### src/rtl/scoreboard_pkg.sv
// Shared scoreboard types and constants: FSM state encoding, BCD digit width
// and the default debounce length.
package scoreboard_pkg;

  typedef enum logic {
    PLAY = 1'b0,
    WON  = 1'b1
  } state_t;

  localparam int DIGIT_W           = 4;
  localparam int DB_CYCLES_DEFAULT = 240000;

endpackage

### src/rtl/key_debounce.sv
// Synchronises and debounces one active-low push-button; emits a 1-cycle pulse on press only.
// Latency: about DB_CYCLES+2 cycles from raw edge to pulse; no backpressure, pulse is fire-and-forget.
module key_debounce
  import scoreboard_pkg::*;
#(
  parameter int DB_CYCLES = DB_CYCLES_DEFAULT
) (
  input  logic clk,
  input  logic rst_n,
  input  logic key_n,
  output logic press_pulse
);

  localparam int CNT_W = $clog2(DB_CYCLES);

  logic             sync1_q, sync1_d;
  logic             sync2_q, sync2_d;
  logic             stable_q, stable_d;
  logic             pulse_q, pulse_d;
  logic [CNT_W-1:0] cnt_q, cnt_d;

  always_comb begin
    sync1_d  = key_n;
    sync2_d  = sync1_q;
    stable_d = stable_q;
    cnt_d    = '0;
    pulse_d  = 1'b0;
    // Any cycle where the synchronised level matches the stable one restarts the count.
    if (sync2_q != stable_q) begin
      if (cnt_q == CNT_W'(DB_CYCLES - 1)) begin
        stable_d = sync2_q;
        pulse_d  = ~sync2_q;
      end else begin
        cnt_d = cnt_q + CNT_W'(1);
      end
    end
  end

  always_ff @(posedge clk or negedge rst_n) begin
    if (!rst_n) begin
      sync1_q  <= 1'b1;
      sync2_q  <= 1'b1;
      stable_q <= 1'b1;
      pulse_q  <= 1'b0;
      cnt_q    <= '0;
    end else begin
      sync1_q  <= sync1_d;
      sync2_q  <= sync2_d;
      stable_q <= stable_d;
      pulse_q  <= pulse_d;
      cnt_q    <= cnt_d;
    end
  end

  assign press_pulse = pulse_q;

endmodule

### src/rtl/score_counter.sv
// Debounced add/sub/clear buttons driving a two-digit BCD score with a win latch at WIN_SCORE.
// Latency: score/win update one cycle after the press pulse (~DB_CYCLES+3 from raw edge); no backpressure.
module score_counter
  import scoreboard_pkg::*;
#(
  parameter int DB_CYCLES = DB_CYCLES_DEFAULT,
  parameter int WIN_SCORE = 21
) (
  input  logic               clk,
  input  logic               rst_n,
  input  logic               key_add_n,
  input  logic               key_sub_n,
  input  logic               key_clr_n,
  output logic [DIGIT_W-1:0] seg_data_1,
  output logic [DIGIT_W-1:0] seg_data_2,
  output logic               win
);

  localparam logic [DIGIT_W-1:0] WIN_TENS  = DIGIT_W'(WIN_SCORE / 10);
  localparam logic [DIGIT_W-1:0] WIN_UNITS = DIGIT_W'(WIN_SCORE % 10);
  localparam logic [DIGIT_W-1:0] NINE      = DIGIT_W'(9);
  localparam logic [DIGIT_W-1:0] ONE       = DIGIT_W'(1);

  // Reset asserts asynchronously but is released in step with clk.
  logic [1:0] rst_sync_q, rst_sync_d;
  logic       rst_int_n;

  always_comb rst_sync_d = {rst_sync_q[0], 1'b1};

  always_ff @(posedge clk or negedge rst_n) begin
    if (!rst_n) rst_sync_q <= 2'b00;
    else        rst_sync_q <= rst_sync_d;
  end

  assign rst_int_n = rst_sync_q[1];

  logic add_p, sub_p, clr_p;

  key_debounce #(.DB_CYCLES(DB_CYCLES)) u_db_add (
    .clk(clk), .rst_n(rst_int_n), .key_n(key_add_n), .press_pulse(add_p));
  key_debounce #(.DB_CYCLES(DB_CYCLES)) u_db_sub (
    .clk(clk), .rst_n(rst_int_n), .key_n(key_sub_n), .press_pulse(sub_p));
  key_debounce #(.DB_CYCLES(DB_CYCLES)) u_db_clr (
    .clk(clk), .rst_n(rst_int_n), .key_n(key_clr_n), .press_pulse(clr_p));

  state_t             state_q, state_d;
  logic [DIGIT_W-1:0] tens_q, tens_d, units_q, units_d;
  logic               win_q, win_d;
  logic [DIGIT_W-1:0] inc_tens, inc_units, dec_tens, dec_units;
  logic               at_zero;

  always_comb begin
    state_d   = state_q;
    tens_d    = tens_q;
    units_d   = units_q;
    inc_tens  = tens_q;
    inc_units = units_q + ONE;
    dec_tens  = tens_q;
    dec_units = units_q - ONE;
    at_zero   = (tens_q == '0) && (units_q == '0);

    if (units_q == NINE) begin
      inc_units = '0;
      inc_tens  = tens_q + ONE;
    end
    if (units_q == '0) begin
      dec_units = NINE;
      dec_tens  = tens_q - ONE;
    end

    if (clr_p) begin
      tens_d  = '0;
      units_d = '0;
      state_d = PLAY;
    end else if (state_q == PLAY) begin
      if (add_p && !sub_p) begin
        tens_d  = inc_tens;
        units_d = inc_units;
        if (inc_tens == WIN_TENS && inc_units == WIN_UNITS) state_d = WON;
      end else if (sub_p && !add_p && !at_zero) begin
        tens_d  = dec_tens;
        units_d = dec_units;
      end
    end

    win_d = (state_d == WON);
  end

  always_ff @(posedge clk or negedge rst_int_n) begin
    if (!rst_int_n) begin
      state_q <= PLAY;
      tens_q  <= '0;
      units_q <= '0;
      win_q   <= 1'b0;
    end else begin
      state_q <= state_d;
      tens_q  <= tens_d;
      units_q <= units_d;
      win_q   <= win_d;
    end
  end

  assign seg_data_1 = tens_q;
  assign seg_data_2 = units_q;
  assign win        = win_q;

endmodule

### config.mk
export PLATFORM = asap7
export DESIGN_NAME = score_counter
export DESIGN_NICKNAME = d
export VERILOG_FILES = /design/src/rtl/scoreboard_pkg.sv /design/src/rtl/key_debounce.sv /design/src/rtl/score_counter.sv
export SDC_FILE = /design/constraint.sdc
export NUM_CORES = 1
export LEC_CHECK = 0
export BUFFER_PORTS_ARGS = -buffer_cell BUFx3_ASAP7_75t_R
export CORE_MARGIN = 1
export CORE_UTILIZATION = 62
export CORNER = TC
export DETAILED_ROUTE_END_ITERATION = 10
export HOLD_SLACK_MARGIN = 5.0
export PLACE_DENSITY = 0.92
export SYNTH_ARGS = -nofsm -noshare
export SYNTH_HDL_FRONTEND = slang
export SYNTH_SLANG_ARGS = --single-unit
export TNS_END_PERCENT = 20
### constraint.sdc
# times in ps, capacitances in fF
create_clock -name clk -period 420 [get_ports clk]
set_input_delay 21 -clock clk [delete_from_list [all_inputs] [get_ports clk]]
set_output_delay 21 -clock clk [all_outputs]
set_load 2 [all_outputs]
==> results of run 1 <==
[worst min-delay path, cell delays in order]
cell and delay, ps:
BUFx2 15, BUFx2 17, BUFx2 17, BUFx3 16
BUFx2 17
[kinds of logic (layout without fill, tap and decap cells)]
| logic type | after synthesis | in the layout | share of synthesized area [%] |
|---|---|---|---|
| AOI/OAI and AO/OA | 41 | 41 | 8.47 |
| xor gates and xnor gates | 16 | 16 | 4.53 |
| buffers and inverters | 45 | 80 | 4.33 |
| DFF | 77 | 77 | 51.5 |
| other | 1 | 78 | 0.0772 |
| and+or+nand+nor | 188 | 188 | 31.1 |
[Yosys cell counts (2+ instances only)]
cell          n
AND2x2       15
AND3x1       52
AND4x1        7
AO21x1        7
AOI211x1      3
AOI21x1       2
BUFx2        13
DFFASRHQNx1  77
INVx1        31
NAND2x1      39
NOR2x1        2
NOR3x1        4
OA211x2       5
OA21x2        4
OA22x2        2
OAI21x1      16
OR2x2        15
OR3x1        24
OR4x1        14
OR5x1        13
XNOR2x2       6
XOR2x2       10
[flip-flops by register name, indices dropped and copies added, names as in the netlist, 2 cells and up]
| name | cells |
|---|---|
| seg_data_1 | 4 |
| u_db_clr.cnt_q | 18 |
| u_db_sub.cnt_q | 18 |
| rst_sync_q | 2 |
| u_db_add.cnt_q | 18 |
| seg_data_2 | 4 |
[area by class of cell]
| cell class | instances | area [um2] |
|---|---|---|
| clock buffer | 11 | 0.933 |
| clock inverter | 5 | 0.408 |
| fill | 406 | 24.9 |
| inverter | 31 | 1.37 |
| multi-input combinational | 245 | 24.9 |
| sequential | 77 | 29.2 |
| tap | 70 | 2.04 |
| tie | 78 | 3.41 |
| timing repair buffer | 33 | 2.64 |
[routing by layer]
| layer | vias up | global-route usage, % |
|---|---|---|
| M5 | 0 | 1.75 |
| M2 | 2084 | 18.3 |
| M6 | 0 | 0 |
| M3 | 224 | 18.2 |
| M7 | - | 0 |
| M4 | 13 | 2.35 |
| M1 | 1416 | - |
[final timing paths]
path / to / cells past startpoint
max: u_db_sub.cnt_q[15] / 5
min: u_db_clr.sync1_q / 5
max reg2reg: u_db_sub.cnt_q[15] / 5
min reg2reg: u_db_clr.sync2_q / 1
max in group asynchronous: u_db_clr.sync1_q / 2
min in group asynchronous: rst_sync_q[0] / 6
[through the flow]
stage               hold slack, ps  total power [mW]
floorplan                   -0.163             0.152
global placement              12.0             0.155
detailed placement            12.1             0.155
CTS                           13.1             0.269
global route                  11.3             0.277
finish                        16.2             0.268
[power groups by stage]
stage	Sequential [mW]	Clock (mW)	Combinational, mW
after floorplan	0.136	0	0.0164
after global placement	0.136	0	0.0187
after detailed placement	0.136	0	0.0188
after CTS	0.131	0.116	0.0215
after global routing	0.131	0.122	0.0234
final	0.131	0.115	0.0218
==> results.ini, run 1 <==
[setup_path]
cp_num_buf_inv=0
worstSetupEndpointType=flop
slowest_stage=DFFASRHQNx1
cp.arrival_ps=388
critPathTopFamily=simple AND/OR/NAND/NOR gates
crit_path_max_incr_delay_ps=87
crit_fanout=6
timing.rr.start=u_db_sub.cnt_q[5]
startpoint_type=flop
crit_start=u_db_sub.cnt_q[5]
cp_data_required_time_ps=468
worstPathCellList=OR5x1 -> OR4x1 -> OR4x1 -> XOR2x2 -> AND2x2
crit_top_cell=OR4x1
criticalPathCategory=flop to flop
r2r_slack_ps=80

[synthesis]
yosysSeqAreaShare_pct=51.5
synth_top_cell_area_share_pct=51.5
synth_flop_cell=DFFASRHQNx1
yosysUniqueCellTypes=29
ys_ff_latch=77
netlist_instances=368
syn_area_um2=56.6
synth_top_area_cell=DFFASRHQNx1
syn-mean-instance-area_um2=0.154
synthTopCellsByArea=DFFASRHQNx1 52%, AND3x1 8.0%, NAND2x1 6.0%
ys_warn_count=1
synthArstFlopShare_pct=100

[route]
finalWirelength_um=866
via_per_inst=6.79
wl_m4_um=81
dr_wl_m3_um=475
top_layer=M5
ant_nets=0
wl_per_cell_um=1.57
drtIter0Drc=182
route.detailed.drc=0
vias=3737
dr.pass1.iters=4
drt-m2-wl_um=296

[grt]
grt_pass1_wl_um=1500
grt_max_degree=39
grt_use_total_pct=8.32
grt-ovfl-total=0
grt_pass1_vias=3493

[timing]
finalCritPeriodShare_pct=80.8
worst_slew_pin_slew_ps=160
report.final.slew_viol_count=0
max_freq_ghz=2.95
fin_skew_ps=7.50
fin_setup_tns_ps=0
min_period_ps=340
setup_viol_count_final=0
hold_viol=0
grt_setup_unrepaired=no
timing.slew.headroom_pct=50.0
setup_ws_ps=80.5

[cells_and_area]
final_cell_mix=78 x TIEHIx1, 77 x DFFASRHQNx1, 52 x AND3x1
layout_commonest_cell=TIEHIx1
layoutNonFillerInstCount=550
antenna_cells=0
area_growth_pct=14.7
nets=480
final_core_util_pct=72.3
drive_above_1_share_pct=22.5
final_area_um2=64.9

[floorplan]
die_w_um=11.6
rows=35
start_util_pct=63.1
fp.coreArea_um2=89.8
design.die.area_um2=134
die_y_um=11.6
io_pins=14

[place]
preCtsSetupSlack_ps=88.3
gp_congestion=0.542
io_buffers=13
placed_cell_area_um2=62.4
dp_cells=517
dp_hpwl_um=619

[pwr]
p_int_uw=175
p_switching_uw=93.1
p_leak_nw=44.3
powerDensity_nw_per_um2=4130
p_sw_share_pct=34.7
clkPwrFrac_pct=42.9
p_seq_share_pct=48.9
pwr-share-comb_pct=8.1
irDropWorstVdd_mv=1.51

[clock_network]
clock_sinks=77
path_clk_slew_ps=38
postCtsSetupRepairBufs=0
clockRootBuffer=BUFx2
cts_tree=done
postCtsHoldBufs=17
cts_buffers=9
cts_max_level=3
post_cts_resized=0
cts_buffer_depth=2
clock_latency_ps=66

[worst_hold_path]
hold_class=primary input to flop
min_from=key_clr_n

[run]
maxCapViolCount=0

[status]
status=complete, no violations

Note: power is estimated with default switching activity, not from simulation.
==> inputs of run 2 (changes only) <==
- ABC_AREA: unset -> 1
- CORE_UTILIZATION: 62 -> 56
- PLACE_DENSITY: 0.92 -> 0.88
- clock period: 420 -> 280 ps (I/O delays scaled with it)
==> results.ini, run 2 <==
[status]
status=complete, no violations

[timing]
timing.slew.headroom_pct=54.9
setup_viol_count_final=0
worst_slew_pin_slew_ps=144
finalCritPeriodShare_pct=95.2
fin_setup_tns_ps=0
grt_setup_unrepaired=no
hold_viol=0
max_freq_ghz=3.75
fin_skew_ps=4.47
report.final.slew_viol_count=0
min_period_ps=267

[setup_path]
timing.rr.start=u_db_clr.cnt_q[1]
startpoint_type=flop
criticalPathCategory=flop to flop
crit_fanout=8
cp_data_required_time_ps=323
r2r_slack_ps=13
cp.arrival_ps=309
rr_endpoint=u_db_clr.cnt_q[16]
reg2regPathDepth=6
worstSetupEndpointType=flop

[floorplan]
design.die.area_um2=166
die_y_um=12.9
die_w_um=12.9
io_pins=14
rows=40
fp.coreArea_um2=117
start_util_pct=56.8

[cells_and_area]
nets=611
top_regs=u_db_add.cnt_q x18, u_db_clr.cnt_q x18, u_db_sub.cnt_q x18
antenna_cells=0
layout_commonest_cell=TIEHIx1
final_cell_mix=78 x TIEHIx1, 77 x DFFASRHQNx1, 75 x INVx1
area_growth_pct=15.8
layoutNonFillerInstCount=690
drive_above_1_share_pct=20.8

[pwr]
p_switching_uw=140
powerDensity_nw_per_um2=5670
irDropWorstVdd_mv=2.93
p_seq_share_pct=44.9
clkPwrFrac_pct=46.5
p_int_uw=296
p_leak_nw=55.4
p_sw_share_pct=32.1
pwr-share-comb_pct=8.6

[synthesis]
ys_ff_latch=77
synth_flop_cell=DFFASRHQNx1
syn-mean-instance-area_um2=0.139
netlist_instances=479
yosysSeqAreaShare_pct=43.9
synthTopCellsByCount=77 x DFFASRHQNx1, 76 x INVx1, 59 x NOR2x1, 55 x NAND2x1, 36 x AND3x1
synth_top_cell_area_share_pct=43.9
synthArstFlopShare_pct=100
yosysUniqueCellTypes=32
ys_warn_count=1
synthTopCellsByArea=DFFASRHQNx1 44%, NOR2x1 7.8%, NAND2x1 7.2%
syn_area_um2=66.5
yosysMostFrequentCell=DFFASRHQNx1
synth_top_area_cell=DFFASRHQNx1

[grt]
grt-ovfl-total=0
grt_pass1_vias=4107
grt_use_total_pct=8.05
grt_pass1_wl_um=1780
grt_max_degree=32

[route]
dr.pass1.iters=4
wl_per_cell_um=1.47
vias=4188
ant_nets=0
finalWirelength_um=1020
drtIter0Drc=72
via_per_inst=6.07
route.detailed.drc=0

[worst_hold_path]
hold_class=primary input to async pin

[place]
io_buffers=13
dp_cells=658
dp_hpwl_um=785
gp_congestion=0.501

[clock_network]
clock_sinks=77
path_clk_slew_ps=24
cts_buffer_depth=2
cts_tree=done
cts_buffers=9
post_cts_resized=0
postCtsHoldBufs=17
cts_max_level=3
clock_latency_ps=63
clockRootBuffer=BUFx4
postCtsSetupRepairBufs=0

[run]
maxCapViolCount=0

[run 2: changes by cell type after synthesis, moves of 11 or more]
cell / change
OR2x2: -12
NAND2x1: +16
AND2x2: +11
NOR2x1: +57
NAND3x1: +14
OR3x1: -20
AND3x1: -16
AOI21x1: +25
OR5x1: -13
BUFx2: -11
INVx1: +45
OR4x1: -12
[run 2: layout make-up]
type | instances | area (um2)
clock buffers | 12 | 1.37
inverters | 80 | 3.70
well taps | 80 | 2.33
clock inverters | 3 | 0.233
flip-flops and latches | 77 | 29.2
repair buffers | 44 | 3.66
multi-input cells | 316 | 33.1
tie cells | 78 | 3.41
fillers | 566 | 40.2
[run 2: stage by stage]
step	utilization (%)	worst slack [ps]	total power, mW	area (um2)	hold WS (ps)
final	65.7	13.5	0.437	77.0	13.2
after detailed placement	63.3	12.8	0.235	74.2	5.06
after global routing	65.7	1.60	0.452	77.0	11.1
after global placement	63.3	21.0	0.235	74.2	4.90
after CTS	65.7	13.6	0.439	77.0	11.7
after floorplan	-	27.8	0.228	69.9	-7.16
[run 2: routing by layer]
| metal | up-vias | share of wire [%] | track usage [%] | wire [um] |
|---|---|---|---|---|
| M1 | 1690 | - | - | - |
| M2 | 2329 | 36 | 17.5 | 368 |
| M3 | 151 | 55 | 18.0 | 558 |
| M4 | 18 | 7.3 | 1.73 | 74 |
| M5 | 0 | 1.6 | 2.01 | 16 |
| M6 | 0 | 0 | 0 | 0 |
| M7 | - | 0 | 0 | 0 |
[run 2: logic make-up (layout without fill, tap and decap cells)]
logic type             Yosys count  in the layout  share of synthesized area [%]
AO/OA/AOI/OAI                   82             82                           13.8
XOR/XNOR                        12             12                           2.89
buffers and inverters           85            139                           6.29
flip-flops                      77             77                           43.9
other                            1             78                         0.0657
AND/OR/NAND/NOR                222            222                           33.1
[run 2: power groups by stage]
| stage | clock [mW] | sequential [mW] | combinational (mW) |
|---|---|---|---|
| final | 0.203 | 0.196 | 0.0375 |
| after global routing | 0.215 | 0.196 | 0.0402 |
| after CTS | 0.206 | 0.196 | 0.0371 |
| after detailed placement | 0 | 0.202 | 0.0330 |
| after global placement | 0 | 0.202 | 0.0326 |
| after floorplan | 0 | 0.202 | 0.0265 |
[run 2: worst max-delay path by stage]
stage	start	end	cells past startpoint
after floorplan	seg_data_1[1]	seg_data_1[3]	7
after global placement	u_db_sub.cnt_q[3]	u_db_sub.cnt_q[17]	6
after detailed placement	u_db_sub.cnt_q[3]	u_db_sub.cnt_q[17]	6
after CTS	u_db_clr.cnt_q[1]	u_db_clr.cnt_q[7]	6
after global routing	u_db_clr.cnt_q[0]	u_db_clr.cnt_q[16]	6
final	u_db_clr.cnt_q[1]	u_db_clr.cnt_q[16]	6
[run 2: critical path, stage by stage (launching register included)]
cell and delay [ps]:
DFFASRHQNx1 75, NOR2x2 28, NAND2x2 21, NOR2x2 26, NAND3x2 27, OAI21x1 41
AOI21x1 24
==> inputs of run 3 (changes only) <==
- MAX_ROUTING_LAYER: unset -> M5
==> results.ini, run 3 (synthesized netlist as in run 2, its figures left out) <==
[status]
status=complete, no violations

[route]
via_per_inst=6.12
route.detailed.drc=0
ant_nets=0
dr_wl_m3_um=564
drt-m2-wl_um=375
wl_m4_um=65
drtIter0Drc=61
dr.pass1.iters=4
wl_per_cell_um=1.48
vias=4232
finalWirelength_um=1020

[clock_network]
clockRootBuffer=BUFx4
path_clk_slew_ps=27
cts_max_level=3
cts_buffers=9
postCtsHoldBufs=17
cts_buffer_depth=2
post_cts_resized=0
postCtsSetupRepairBufs=0
clock_sinks=77
cts_tree=done
clock_latency_ps=66

[floorplan]
start_util_pct=56.8
io_pins=14
rows=40
die_y_um=12.9
fp.coreArea_um2=117
die_w_um=12.9
design.die.area_um2=166

[cells_and_area]
layout_commonest_cell=TIEHIx1
area_growth_pct=15.6
drive_above_1_share_pct=20.9
antenna_cells=0
layoutNonFillerInstCount=691
final_cell_mix=78 x TIEHIx1, 77 x DFFASRHQNx1, 75 x INVx1
final_area_um2=77.0
final_core_util_pct=65.6
nets=611
top_regs=u_db_add.cnt_q x18, u_db_clr.cnt_q x18, u_db_sub.cnt_q x18

[timing]
fin_skew_ps=5.24
hold_ws_ps=8.89
finalCritPeriodShare_pct=94.7
report.final.slew_viol_count=0
min_period_ps=265
setup_viol_count_final=0
fin_setup_tns_ps=0
worst_slew_pin_slew_ps=147
hold_viol=0
max_freq_ghz=3.77
timing.slew.headroom_pct=54.1
setup_ws_ps=14.9
grt_setup_unrepaired=no

[setup_path]
startpoint_type=flop
crit_fanout=8
cp_data_required_time_ps=325
cp.arrival_ps=310
worstSetupEndpointType=flop
criticalPathCategory=flop to flop

[place]
dp_hpwl_um=788
preCtsSetupSlack_ps=11.9
dp_cells=658
placed_cell_area_um2=74.2
gp_congestion=0.515
io_buffers=13

[grt]
grt-ovfl-total=0
grt_pass1_wl_um=1780
grt_pass1_vias=4122
grt_max_degree=32
grt_use_total_pct=10.6

[worst_hold_path]
hold_class=primary input to async pin

[pwr]
powerDensity_nw_per_um2=5590
irDropWorstVdd_mv=2.90
report.power.total_uw=430
p_leak_nw=55.3

[run]
maxCapViolCount=0

## run 3: cell types whose count changed in the layout (fill, tap and decap cells not counted)
cell / change
INVx4: +3
BUFx10: -1
BUFx2: -1
BUFx8: -1
INVx6: +1
## run 3: cell type report
type	count	area [um2]
tap	80	2.33
multi-input combinational	316	33.1
tie	78	3.41
timing repair buffer	44	3.66
clock buffer	9	0.919
clock inverter	7	0.612
sequential	77	29.2
inverter	80	3.70
fill	575	40.3
## run 3: path summary, 6_finish.rpt
check / from / endpoint / slack, ps / cells past startpoint
max in group asynchronous: rst_sync_q[1] / seg_data_2[2] / 103 / 2
min reg2reg: u_db_add.sync1_q / u_db_add.sync2_q / 47 / 1
max: u_db_clr.cnt_q[1] / u_db_clr.cnt_q[7] / 15 / 6
min: rst_n / rst_sync_q[0] / 9 / 6
min in group clk: key_clr_n / u_db_clr.sync1_q / 12 / 5
max reg2reg: u_db_clr.cnt_q[1] / u_db_clr.cnt_q[7] / 15 / 6
## run 3: critical path, stage by stage, from the launching register on
cell	delay [ps]
DFFASRHQNx1	76
NOR2x2	27
NAND2x2	21
NOR2x2	26
NAND3x2	27
OAI21x1	43
AOI21x1	24
## run 3: per-layer routing
metal | share of wire [%] | GRT usage, %
M2 | 37 | 17.5
M3 | 55 | 18.0
M4 | 6.4 | 2.00
M5 | 1.7 | 2.19
M6 | 0 | -
M7 | 0 | -
## run 3: where the power goes
part	leakage (nW)	internal, mW	switching (mW)
logic	42.2	0.0117	0.0257
clock network	1.79	0.0702	0.127
registers	11.3	0.192	0.00412
total	55.3	0.274	0.157
